<file path="src/rtl/data_mem_ctrl_pkg.sv">
// Shared types and default widths for the data-memory controller.
// The state enum is shared so other blocks can decode controller state.
package data_mem_ctrl_pkg;

  localparam int DEF_D_ADDR_W = 12;
  localparam int DEF_DATA_W   = 8;

  typedef enum logic [2:0] {
    IDLE,
    SETUP,
    STROBE,
    HOLD,
    READ,
    RESP
  } state_t;

endpackage

</file>
<file path="src/rtl/data_mem_ctrl.sv">
// Single-outstanding data-memory controller with a strobed SRAM-style port.
// mem_we/mem_oe are registered so the memory never sees a glitch or overlap.
module data_mem_ctrl
  import data_mem_ctrl_pkg::*;
#(
  parameter int D_ADDR_W  = DEF_D_ADDR_W,
  parameter int DATA_W    = DEF_DATA_W,
  parameter int WE_CYCLES = 1,
  parameter int RD_CYCLES = 1
) (
  input  logic                clk,
  input  logic                rst_n,
  input  logic                req_valid,
  output logic                req_ready,
  input  logic                req_write,
  input  logic [D_ADDR_W-1:0] req_addr,
  input  logic [DATA_W-1:0]   req_wdata,
  output logic                rsp_valid,
  input  logic                rsp_ready,
  output logic [DATA_W-1:0]   rsp_rdata,
  output logic [D_ADDR_W-1:0] mem_addr,
  output logic [DATA_W-1:0]   mem_wdata,
  output logic                mem_we,
  output logic                mem_oe,
  input  logic [DATA_W-1:0]   mem_rdata
);

  localparam int MAX_C = (WE_CYCLES > RD_CYCLES) ? WE_CYCLES : RD_CYCLES;
  localparam int CNT_W = $clog2(MAX_C + 1);

  localparam logic [CNT_W-1:0] WE_LOAD = CNT_W'(WE_CYCLES - 1);
  localparam logic [CNT_W-1:0] RD_LOAD = CNT_W'(RD_CYCLES - 1);
  localparam logic [CNT_W-1:0] ONE     = CNT_W'(1);

  state_t           state;
  state_t           state_n;
  logic [CNT_W-1:0] cnt;
  logic [CNT_W-1:0] cnt_n;
  logic             write_q;
  logic             accept;
  logic             capture;
  logic             last;
  logic             we_n;
  logic             oe_n;
  logic             rv_n;

  assign last      = (cnt == '0);
  assign req_ready = (state == IDLE);

  always_comb begin
    state_n = state;
    cnt_n   = cnt;
    accept  = 1'b0;
    capture = 1'b0;
    unique case (state)
      IDLE: begin
        if (req_valid) begin
          state_n = SETUP;
          accept  = 1'b1;
        end
      end
      SETUP: begin
        if (write_q) begin
          state_n = STROBE;
          cnt_n   = WE_LOAD;
        end else begin
          state_n = READ;
          cnt_n   = RD_LOAD;
        end
      end
      STROBE: begin
        if (last) state_n = HOLD;
        else      cnt_n   = cnt - ONE;
      end
      HOLD: state_n = RESP;
      READ: begin
        if (last) begin
          state_n = RESP;
          capture = 1'b1;
        end else begin
          cnt_n = cnt - ONE;
        end
      end
      RESP: begin
        if (rsp_ready) state_n = IDLE;
      end
      default: state_n = IDLE;
    endcase
    // Strobes are decoded from the next state and then registered.
    we_n = (state_n == STROBE);
    oe_n = (state_n == READ);
    rv_n = (state_n == RESP);
  end

  always_ff @(posedge clk or negedge rst_n) begin
    if (!rst_n) begin
      state     <= IDLE;
      cnt       <= '0;
      write_q   <= 1'b0;
      mem_addr  <= '0;
      mem_wdata <= '0;
      mem_we    <= 1'b0;
      mem_oe    <= 1'b0;
      rsp_valid <= 1'b0;
      rsp_rdata <= '0;
    end else begin
      state     <= state_n;
      cnt       <= cnt_n;
      mem_we    <= we_n;
      mem_oe    <= oe_n;
      rsp_valid <= rv_n;
      if (accept) begin
        write_q   <= req_write;
        mem_addr  <= req_addr;
        mem_wdata <= req_wdata;
      end
      if (capture) rsp_rdata <= mem_rdata;
    end
  end

endmodule

</file>
<file path="config.mk">
export PLATFORM = ihp-sg13g2
export DESIGN_NAME = data_mem_ctrl
export DESIGN_NICKNAME = d
export VERILOG_FILES = /design/src/rtl/data_mem_ctrl_pkg.sv /design/src/rtl/data_mem_ctrl.sv
export SDC_FILE = /design/constraint.sdc
export NUM_CORES = 1
export LEC_CHECK = 0
export BUFFER_PORTS_ARGS = -buffer_cell sg13g2_buf_4
export CAP_MARGIN = 25
export CORE_AREA = 20 20 99 102
export CTS_CLUSTER_SIZE = 7
export DETAILED_ROUTE_END_ITERATION = 10
export DIE_AREA = 0 0 119 122
export HOLD_SLACK_MARGIN = 0.08
export PLACE_DENSITY = 0.8
export SYNTH_ARGS = -nofsm -noshare
export SYNTH_HDL_FRONTEND = slang
export SYNTH_SLANG_ARGS = --single-unit
</file>
<file path="constraint.sdc">
create_clock -name clk -period 0.9 [get_ports clk]
set_clock_uncertainty 0.1 [all_clocks]
set_input_delay 0.135 -clock clk [delete_from_list [all_inputs] [get_ports clk]]
set_output_delay 0.135 -clock clk [all_outputs]
set_load 0.01 [all_outputs]
</file>
Word level (Yosys, flattened, before mapping)
Index checks and enable logic that the tools add are counted.
{ "op_classes": {"addsub": 1, "n_eq_ne": 8, "n_mux": 12, "n_reduce_logical": 3} }
{ "op_table": {"columns": ["cell", "n"], "rows": [
  ["one-hot mux 3 bit (6 select lines)", 1],
  ["two-way mux 3 bit", 5],
  ["== test 3 bit, second input constant", 4],
  ["== test 3 x 2 -> 1 bit, second input constant", 3],
  ["two-way mux 1 bit", 5],
  ["== test 3 x 1 -> 1 bit, second input constant", 1],
  ["logical NOT 3 bit", 1],
  ["one-hot mux 1 bit (2 select lines)", 1],
  ["nonzero test 2 bit", 1],
  ["OR reduction 2 bit", 1],
  ["subtractor 1 bit, second input constant", 1]
]} }
{ "totals": {"regBits": 36, "in_bits": 33, "out_inout_bits": 32} }

Logic depth before layout (Yosys ltp)
Gate-level depths: netlist (run 1).
{ "depth": {"depth_word": 3, "depth_mapped": 5, "depth_no_buf": 3} }

Least setup slack after synthesis (run 1)
Ideal clock, no wire load.
{ "synth_timing": {"path_type": "reg-to-reg", "from": "register state[1]", "to": "register mem_addr[0]", "arrival_time_ns": 0.745, "path_slack_ns": -0.063, "stages_incl_launch_ff": 6, "path_buffers": 2, "cell_sequence": "dfrbpq_1 -> buf_16 -> nor3_2 -> nand2_2 -> buf_8 -> mux2_1"} }
{ "synth_via": {"elab_chain_len": 2} }
{ "synth_lines": {"columns": ["item", "line", "source"], "rows": [
  ["start: declaration", "data_mem_ctrl.sv:35", "state_t state;"],
  ["start signal: assignment", "data_mem_ctrl.sv:107", "state <= state_n;"],
  ["logical NOT 3 bit", null, null],
  ["via req_ready", "data_mem_ctrl.sv:14", "output logic req_ready,"],
  ["two-way mux 1 bit", "data_mem_ctrl.sv:55", "unique case (state)"],
  ["end signal: assignment", "data_mem_ctrl.sv:114", "mem_addr <= req_addr;"],
  ["end: declaration", "data_mem_ctrl.sv:21", "output logic [D_ADDR_W-1:0] mem_addr,"]
]} }
The timed path passes the listed nets, and every way through them passes these cells.
A chain may end at the register's enable or synchronous reset.

Worst setup path after layout (run 1)
{ "layout_timing": {"from": "register state[1]", "to": "output port req_ready"} }
{ "layout_via": {"elab_chain_len": 1} }
{ "layout_lines": {"columns": ["item", "line", "source"], "rows": [
  ["logical NOT 3 bit", "data_mem_ctrl.sv:48", "assign req_ready = (state == IDLE);"],
  ["end: declaration", "data_mem_ctrl.sv:14", null]
]} }
Every way passes these cells.

==> results.ini, run 1 <==
[outcome]
status=finished with violations
failed_checks=negative setup slack

[clocking]
clkSinkCount=35
root_buffer=buf_4
h-tree-depth=3
clk_latency_ps=210
path_clk_slew_ps=40
clockBufferDepth=2
numCtsBuffers=9
cts_tree=done

[place]
dp_cells=161
dpl_worst_slack_ps=-33.95
portBuffers=64
place_hpwl_mm=4.406
dpl_cell_area_sq_um=3482
place_congestion=0.5707

[setup_path]
critPathMaxFanout=3
path_class=flip-flop to primary output
end_kind=primary output
crit_arrival_ps=700
required_ps=660
start_kind=flip-flop

[logic_synthesis]
synthSimpleGateAreaFrac_pct=4.545
synth.net_count=122
syn_avg_cell_area_sq_um=28.70
ys_ff_latch=35
yosysSeqAreaShare_pct=67.12
synth_comb_area_leader=multiplexers
syn_area_sq_um=2555
synthCells=89
synth_compound_area_share_pct=2.344
synth_top_area_share_pct=67.12
synthTopCellsByArea=dfrbpq_1, mux2_1, buf_8, buf_16, nor3_1
synthXorXnorAreaFrac_pct=0
yosys_warnings=1
synthMuxAreaShare_pct=20.67
ys_types=18
yosys.area.top_type=dfrbpq_1

[detailed_routing]
vias=1116
drt_iter0_drc=57
via_per_inst=5.391
postRouteAntennaNets=0
wirelength_mm=6.622
wire_per_inst_um=31.99
drt_pass1_iterations=4
drc_errors=0

[sta]
setup_violations=23
final.period_utilization_pct=104.4
slew_viol_final=0
finalHoldViolations=0
rsz0062_at_grt=yes
tightest_slew_ps=143.3
clock.fmax_mhz=1064
slew_headroom_pct=94.28
fin_setup_tns_ps=-365.9
fin_crit_ps=939.6
finalWorstSetupSlack_ps=-39.56
fin_hold_ws_ps=94.90
drv_fanout=0

[global_routing]
grt_max_degree=9
track_usage_pct=6.392
grt_pass1_wl_mm=9.547
grt_pass1_vias=1234
antenna_found_initial=0
gr-total-overflow=0

[finish]
layout-drive-gt1-share_pct=42.03
antennaDiodeCount=0
final_common_cell=buf_4
area_growth_pct=64.13
layout.nets=237
fin_cells=207
final_cell_mix=buf_4, dfrbpq_1, dlygate4sd3_1
fin_util_pct=70.46
stdcell_area_sq_um=4193

[power]
powerDensity_nw_per_um2=1557
vdd_ir_drop_max_mv=6.641
leakage_nw=159.9
fin_total_pwr_mw=6.528

[die]
tap_cells=0
fp-row-count=20
core_area_sq_um=5951
die_h_um=122
die_w_um=119
die_area_sq_um=14520
io_pins=65
start_util_pct=42.93

[run]
drv_cap=0

[hold_path]
hp-class=input port to flip-flop

## critical path, stage by stage, from the launching register on
cell and delay [ps]:
dfrbpq_2 200, nor3_2 120, buf_2 110, buf_8 70
## area by class of cell
cell class | count | area, sq um
sequential | 35 | 1716
clock inverter | 5 | 27.22
timing repair buffer | 109 | 1604
inverter | 2 | 10.89
clock buffer | 9 | 130.6
multi-input combinational | 47 | 704.0
fill | 232 | 1758
## cells in the mapped netlist
cell type and n:
nand2b_1 1, buf_2 1, nor2_1 1, nand2_2 1, o21ai_1 3, nor3_1 3
nand2_1 2, nor2b_1 2, nor3_2 1, mux2_2 1, buf_8 3, a221oi_1 1
buf_16 1, dfrbpq_1 35, mux2_1 28, inv_1 2, nand3b_1 1, a21oi_1 2
## logic make-up (layout without fill, tap and decap cells)
group,count (synthesis),after routing
multiplexers,29,29
flip-flops,35,35
buffers and inverters,7,125
AO/OA/AOI/OAI,6,6
AND/OR/NAND/NOR,12,12
## metal layers
metal	share of wire, %	track usage, %	wire length (um)
Metal2	55	17.65	3663
Metal3	43	9.179	2850
Metal5	0	0	0
Metal4	1.6	0	107
## power by group
group	total [mW]	internal, mW	switching (mW)
logic	2.29	1.46	0.827
registers	3.46	3.15	0.309
clock network	0.778	0.384	0.395
total	6.53	5.00	1.53
## flip-flops by register name, indices dropped and copies added, names as in the netlist
name	flops
mem_oe	1
rsp_valid	1
mem_wdata	8
mem_addr	12
rsp_rdata	8
write_q	1
state	3
mem_we	1
## path summary, 6_finish.rpt
path | to | startpoint | depth (start not counted) | slack, ps
min in group asynchronous | mem_oe | rst_n | 2 | 430
setup reg to reg | mem_wdata[3] | state[1] | 4 | -30
setup / recovery | req_ready | state[1] | 3 | -40
hold reg to reg | mem_oe | write_q | 1 | 220
max in group asynchronous | rsp_rdata[7] | rst_n | 3 | 70
hold / removal | rsp_valid | rsp_ready | 4 | 90
## what timing repair did
action | CTS | global route
endpoints found under the hold margin | 33 | 0
hold buffers | 31 | 0
pin swaps | 2 | 1
gates cloned | 0 | 0
setup buffers | 1 | 0
gates resized for setup | 6 | 2
endpoints found under the setup margin | 28 | 32
No activity file was read; power rests on OpenSTA's default activity.
==> run 2, diff against run 1 <==
--- a/config.mk
+++ b/config.mk
@@ -13,6 +13,7 @@
 export DIE_AREA = 0 0 119 122
 export HOLD_SLACK_MARGIN = 0.08
 export PLACE_DENSITY = 0.8
+export SKIP_CTS_REPAIR_TIMING = 1
 export SYNTH_ARGS = -nofsm -noshare
 export SYNTH_HDL_FRONTEND = slang
 export SYNTH_SLANG_ARGS = --single-unit
==> run 2 against run 1 <==
The flow still finishes with violations (negative setup slack). Hold slack worse by 12 ps. Core utilization is 0.30 points lower. Clock power is 1% lower. Die area stayed put. Cell count is 0.48% higher. Via count is 1.3% higher. Sequential power hardly changed. Fmax is 0.89% lower. Highest routed layer unchanged. Power is 0.92% lower. Register-to-register slack worse by 20 ps.
==> results.ini, run 2 (same netlist as run 1, synthesis figures left out) <==
[sta]
clock.fmax_mhz=1055  ; -0.89%
drv_fanout=0  ; unchanged
slew_viol_final=0  ; unchanged
fin_crit_ps=948.0  ; +8.437 ps
tightest_slew_ps=143.7  ; +0.3223 ps
rsz0062_at_grt=yes
fin_hold_ws_ps=82.72  ; -12.18 ps
setup_violations=21  ; -8.7%
finalWorstSetupSlack_ps=-48.00  ; -8.437 ps
final.period_utilization_pct=105.3  ; +0.94 points
slew_headroom_pct=94.27  ; about the same
finalHoldViolations=0  ; unchanged

[setup_path]
crit_arrival_ps=950  ; +250 ps
critPathMaxFanout=8  ; +5
end_kind=flip-flop
required_ps=900  ; +240 ps
start_kind=flip-flop
path_class=flip-flop to flip-flop

[detailed_routing]
wirelength_mm=6.516  ; -1.6%
drt_pass1_iterations=4  ; unchanged
via_per_inst=5.438  ; +0.86%
wire_per_inst_um=31.33  ; -2.1%
vias=1131  ; +1.3%
postRouteAntennaNets=0  ; unchanged
drc_errors=0  ; unchanged
drt_iter0_drc=40  ; -30%

[finish]
final_cell_mix=buf_4, dfrbpq_1, dlygate4sd3_1
reg_top3=mem_addr x12, mem_wdata x8, rsp_rdata x8
top_register=mem_addr
fillers=229  ; -1.3%
final_common_cell=buf_4
stdcell_area_sq_um=4175  ; -0.43%
largest_reg_flops=12  ; unchanged
area_growth_pct=63.42
fin_cells=208  ; +0.48%
antennaDiodeCount=0  ; unchanged
layout-drive-gt1-share_pct=41.35  ; -0.68 points
layout.nets=238  ; +0.42%

[clocking]
cts_tree=done
numCtsBuffers=9  ; unchanged
clockBufferDepth=2  ; unchanged
h-tree-depth=3  ; unchanged
root_buffer=buf_4
path_clk_slew_ps=40  ; about the same
clkSinkCount=35  ; unchanged
clk_latency_ps=220  ; about the same

[power]
vdd_ir_drop_max_mv=10.17  ; +53%
powerDensity_nw_per_um2=1549  ; -0.49%
leakage_nw=161.1  ; +0.76%

[die]
die_w_um=119  ; unchanged
core_area_sq_um=5951  ; unchanged
die_area_sq_um=14520  ; unchanged
start_util_pct=42.93  ; unchanged
tap_cells=0  ; unchanged
die_h_um=122  ; unchanged
fp-row-count=20  ; unchanged
io_pins=65  ; unchanged

[global_routing]
grt_pass1_wl_mm=8.071  ; -15%
grt_pass1_vias=1056  ; -14%
gr-total-overflow=0  ; unchanged
antenna_found_initial=0  ; unchanged
grt_max_degree=9  ; unchanged
track_usage_pct=5.361  ; -1.0 points

[place]
dpl_cell_area_sq_um=3482  ; unchanged
portBuffers=64  ; unchanged
place_congestion=0.5707  ; unchanged
place_hpwl_mm=4.406  ; unchanged
dp_cells=161  ; unchanged

[outcome]
status=finished with violations
failed_checks=negative setup slack

[run]
drv_cap=0  ; unchanged

[hold_path]
hp-class=input port to flip-flop

[run 2: layout make-up]
type / instances / area (sq um) / area share (%)
clock buffers: 9 / 130.6 / 3.129
clock inverters: 5 / 27.22 / 0.6519
inverters: 2 / 10.89 / 0.2608
multi-input cells: 47 / 704.0 / 16.86
flip-flops and latches: 35 / 1716 / 41.11
repair buffers: 110 / 1586 / 37.98
[run 2: routing by layer]
metal,share of wire [%],wire length [um],vias up,GRT usage (%)
Metal1,-,-,576,-
Metal2,54,3545,545,13.30
Metal5,0,0,-,0
Metal3,45,2905,10,8.783
Metal4,1.0,65,0,0
[run 2: power breakdown]
part | switching [mW] | total, mW | internal, mW
sequential | 0.309 | 3.46 | 3.15
clock | 0.383 | 0.767 | 0.383
combinational | 0.810 | 2.24 | 1.43
total | 1.50 | 6.47 | 4.97
[run 2: path summary, 6_finish.rpt]
kind	from	to	slack [ps]	cells after the start
min	rsp_ready	state[0]	80	4
max reg2reg	state[1]	mem_addr[11]	-50	4
max in group asynchronous	rst_n	rsp_rdata[3]	70	3
max	state[1]	mem_addr[11]	-50	4
min reg2reg	write_q	mem_oe	210	1
min in group asynchronous	rst_n	mem_wdata[1]	430	2
[run 2: metrics by stage]
step	TNS, ps	util [%]	setup WS, ps	total power, mW
floorplan	-1026	-	-51.29	4.439
global placement	-72.68	58.51	-9.883	5.460
detailed placement	-556.4	58.51	-33.95	5.536
CTS	-1217	61.16	-61.49	6.296
global route	-1442	70.15	-80.60	6.746
finish	-643.3	70.15	-48.00	6.468
[run 2: worst max-delay path, cell delays in order, from the launching register on]
cell and delay [ps]:
dfrbpq_2 200, nor3_2 120, nand2_2 120, buf_4 140, mux2_1 150
==> run 3, diff against run 2 <==
--- a/config.mk
+++ b/config.mk
@@ -5,6 +5,7 @@
 export SDC_FILE = /design/constraint.sdc
 export NUM_CORES = 1
 export LEC_CHECK = 0
+export ABC_AREA = 0
 export BUFFER_PORTS_ARGS = -buffer_cell sg13g2_buf_4
 export CAP_MARGIN = 25
 export CORE_AREA = 20 20 99 102
@@ -13,6 +14,7 @@
 export DIE_AREA = 0 0 119 122
 export HOLD_SLACK_MARGIN = 0.08
 export PLACE_DENSITY = 0.8
+export REMOVE_ABC_BUFFERS = 1
 export SKIP_CTS_REPAIR_TIMING = 1
 export SYNTH_ARGS = -nofsm -noshare
 export SYNTH_HDL_FRONTEND = slang
==> run 3 against run 2 <==
The flow still finishes with violations (negative setup slack). Sequential share of layout area shrank 0.074 points. First-iteration DRC count decreased by 10%. Fmax increased by 0.38%. Clock-buffer cell count stayed put. Power decreased by 0.43%.
==> results.ini, run 3 (same netlist as run 1, synthesis figures left out) <==
[clocking]
h-tree-depth=3  ; unchanged
cts_tree=done
clk_latency_ps=220  ; about the same
root_buffer=buf_4
path_clk_slew_ps=40  ; about the same
clkSinkCount=35  ; unchanged
numCtsBuffers=9  ; unchanged
clockBufferDepth=2  ; unchanged

[place]
dpl_worst_slack_ps=-47.88  ; -13.93 ps
place_congestion=0.5457  ; -4.4%
portBuffers=64  ; unchanged
place_hpwl_mm=4.384  ; -0.49%

[detailed_routing]
postRouteAntennaNets=0  ; unchanged
drt_pass1_iterations=4  ; unchanged
wire_per_inst_um=30.30  ; -3.3%
drt-metal2-wl_mm=4.043  ; +14%
route.metal3.wl_mm=2.222  ; -24%
wirelength_mm=6.303  ; -3.3%
via_per_inst=5.216  ; -4.1%
drc_errors=0  ; unchanged
vias=1085  ; -4.1%
wl_metal4_um=37  ; -43%
drt_iter0_drc=36  ; -10%

[hold_path]
hp-class=input port to flip-flop
whs_path_depth=4  ; unchanged
hold_start=rsp_ready
worstHoldEndpoint=state[0]

[finish]
seq_area_sq_um=1720  ; +0.21%
layout.nets=238  ; unchanged
final_cell_mix=buf_4, dfrbpq_1, dlygate4sd3_1
antennaDiodeCount=0  ; unchanged
fin_util_pct=70.43  ; +0.27 points
area_growth_pct=64.06
fillers=244  ; +6.6%
layout-drive-gt1-share_pct=41.83  ; +0.48 points
reg_top3=mem_addr x12, mem_wdata x8, rsp_rdata x8
multi_input_area_sq_um=704.0  ; unchanged
final_common_cell=buf_4
top_register=mem_addr
largest_reg_flops=12  ; unchanged

[setup_path]
critPathMaxFanout=8  ; unchanged
required_ps=900  ; about the same
slowest_delay_ps=200  ; about the same
path_class=flip-flop to flip-flop
critPathSlowestCell=dfrbpq_2
cp_num_buf_inv=1  ; unchanged
crit_arrival_ps=940  ; about the same
critPathTopFamily=simple AND/OR/NAND/NOR gates
r2r-start=state[2]
crit_chain=nor3_2, nand2_2, buf_8, mux2_1
start_kind=flip-flop
end_kind=flip-flop
reg2reg_to=mem_addr[5]
r2r_slack_ps=-40  ; about the same
r2r_cells=4  ; unchanged

[run]
drv_cap=0  ; unchanged

[die]
die_w_um=119  ; unchanged
tap_cells=0  ; unchanged
die_h_um=122  ; unchanged
core_area_sq_um=5951  ; unchanged
fp-row-count=20  ; unchanged
start_util_pct=42.93  ; unchanged
die_area_sq_um=14520  ; unchanged
io_pins=65  ; unchanged

[sta]
slew_headroom_pct=90.46  ; -3.8 points
fin_crit_ps=944.4  ; -3.569 ps
clock.fmax_mhz=1059  ; +0.38%
rsz0062_at_grt=yes
setup_violations=29  ; +38%
finalWorstSetupSlack_ps=-44.43  ; +3.569 ps
slew_viol_final=0  ; unchanged
final.period_utilization_pct=104.9  ; -0.40 points
drv_fanout=0  ; unchanged
fin_setup_tns_ps=-566.4  ; +76.90 ps
finalHoldViolations=0  ; unchanged
tightest_slew_ps=239.3  ; +95.66 ps

[power]
leakage_nw=157.2  ; -2.4%
powerDensity_nw_per_um2=1537  ; -0.82%
fin_total_pwr_mw=6.440  ; -0.43%
vdd_ir_drop_max_mv=34.75  ; +240%

[global_routing]
grt_max_degree=9  ; unchanged
grt_pass1_wl_mm=7.675  ; -4.9%
antenna_found_initial=0  ; unchanged
track_usage_pct=5.095  ; -0.27 points
gr-total-overflow=0  ; unchanged
grt_pass1_vias=1059  ; +0.28%

[outcome]
status=finished with violations
failed_checks=negative setup slack

## run 3: cell count changes in the layout (fill, tap and decap cells not counted)
cell	change
buf_2	-2
dfrbpq_2	+2
buf_8	+1
dfrbpq_1	-2
buf_1	+1
## run 3: worst max-delay path by stage
stage / start / endpoint / slack, ps / cells after the start
after global placement: state[0] / mem_addr[3] / 10 / 4
after global routing: state[2] / mem_addr[5] / -100 / 4
after detailed placement: state[0] / mem_wdata[4] / -50 / 4
after floorplan: state[2] / mem_wdata[0] / -230 / 3
after CTS: state[0] / mem_wdata[4] / -70 / 4
final: state[2] / mem_addr[5] / -40 / 4
## run 3: cell type report
| class | count | area share (%) |
|---|---|---|
| clock buffers | 9 | 3.117 |
| flip-flops and latches | 35 | 41.04 |
| repair buffers | 110 | 38.14 |
| multi-input cells | 47 | 16.80 |
| clock inverters | 5 | 0.6494 |
| inverters | 2 | 0.2597 |
## run 3: per-stage QoR
step                instances  area, sq um  hold WS, ps
global placement          161         3473        191.6
finish                    208         4191        77.09
floorplan                  84         2429        132.0
detailed placement        161         3473        186.8
CTS                       175         3631       0.1433
global route              208         4191        77.79
## run 3: per-layer routing
metal | part of all wire (%) | GRT usage (%) | vias up
Metal5 | 0 | 0 | -
Metal2 | 64 | 14.57 | 503
Metal4 | 0.59 | 0 | 0
Metal1 | - | - | 574
Metal3 | 35 | 6.952 | 8
## run 3: worst register-to-register path, delay by kind of cell (launching register included)
family / cells / stage delay [ps]
flip-flops: 1 / 200
multiplexers: 1 / 140
AND/OR/NAND/NOR: 2 / 260
buffers and inverters: 1 / 120
## run 3: where the power goes
| group | internal (mW) | total, mW | switching (mW) |
|---|---|---|---|
| Combinational | 1.43 | 2.22 | 0.791 |
| Sequential | 3.16 | 3.46 | 0.296 |
| Clock | 0.383 | 0.761 | 0.378 |
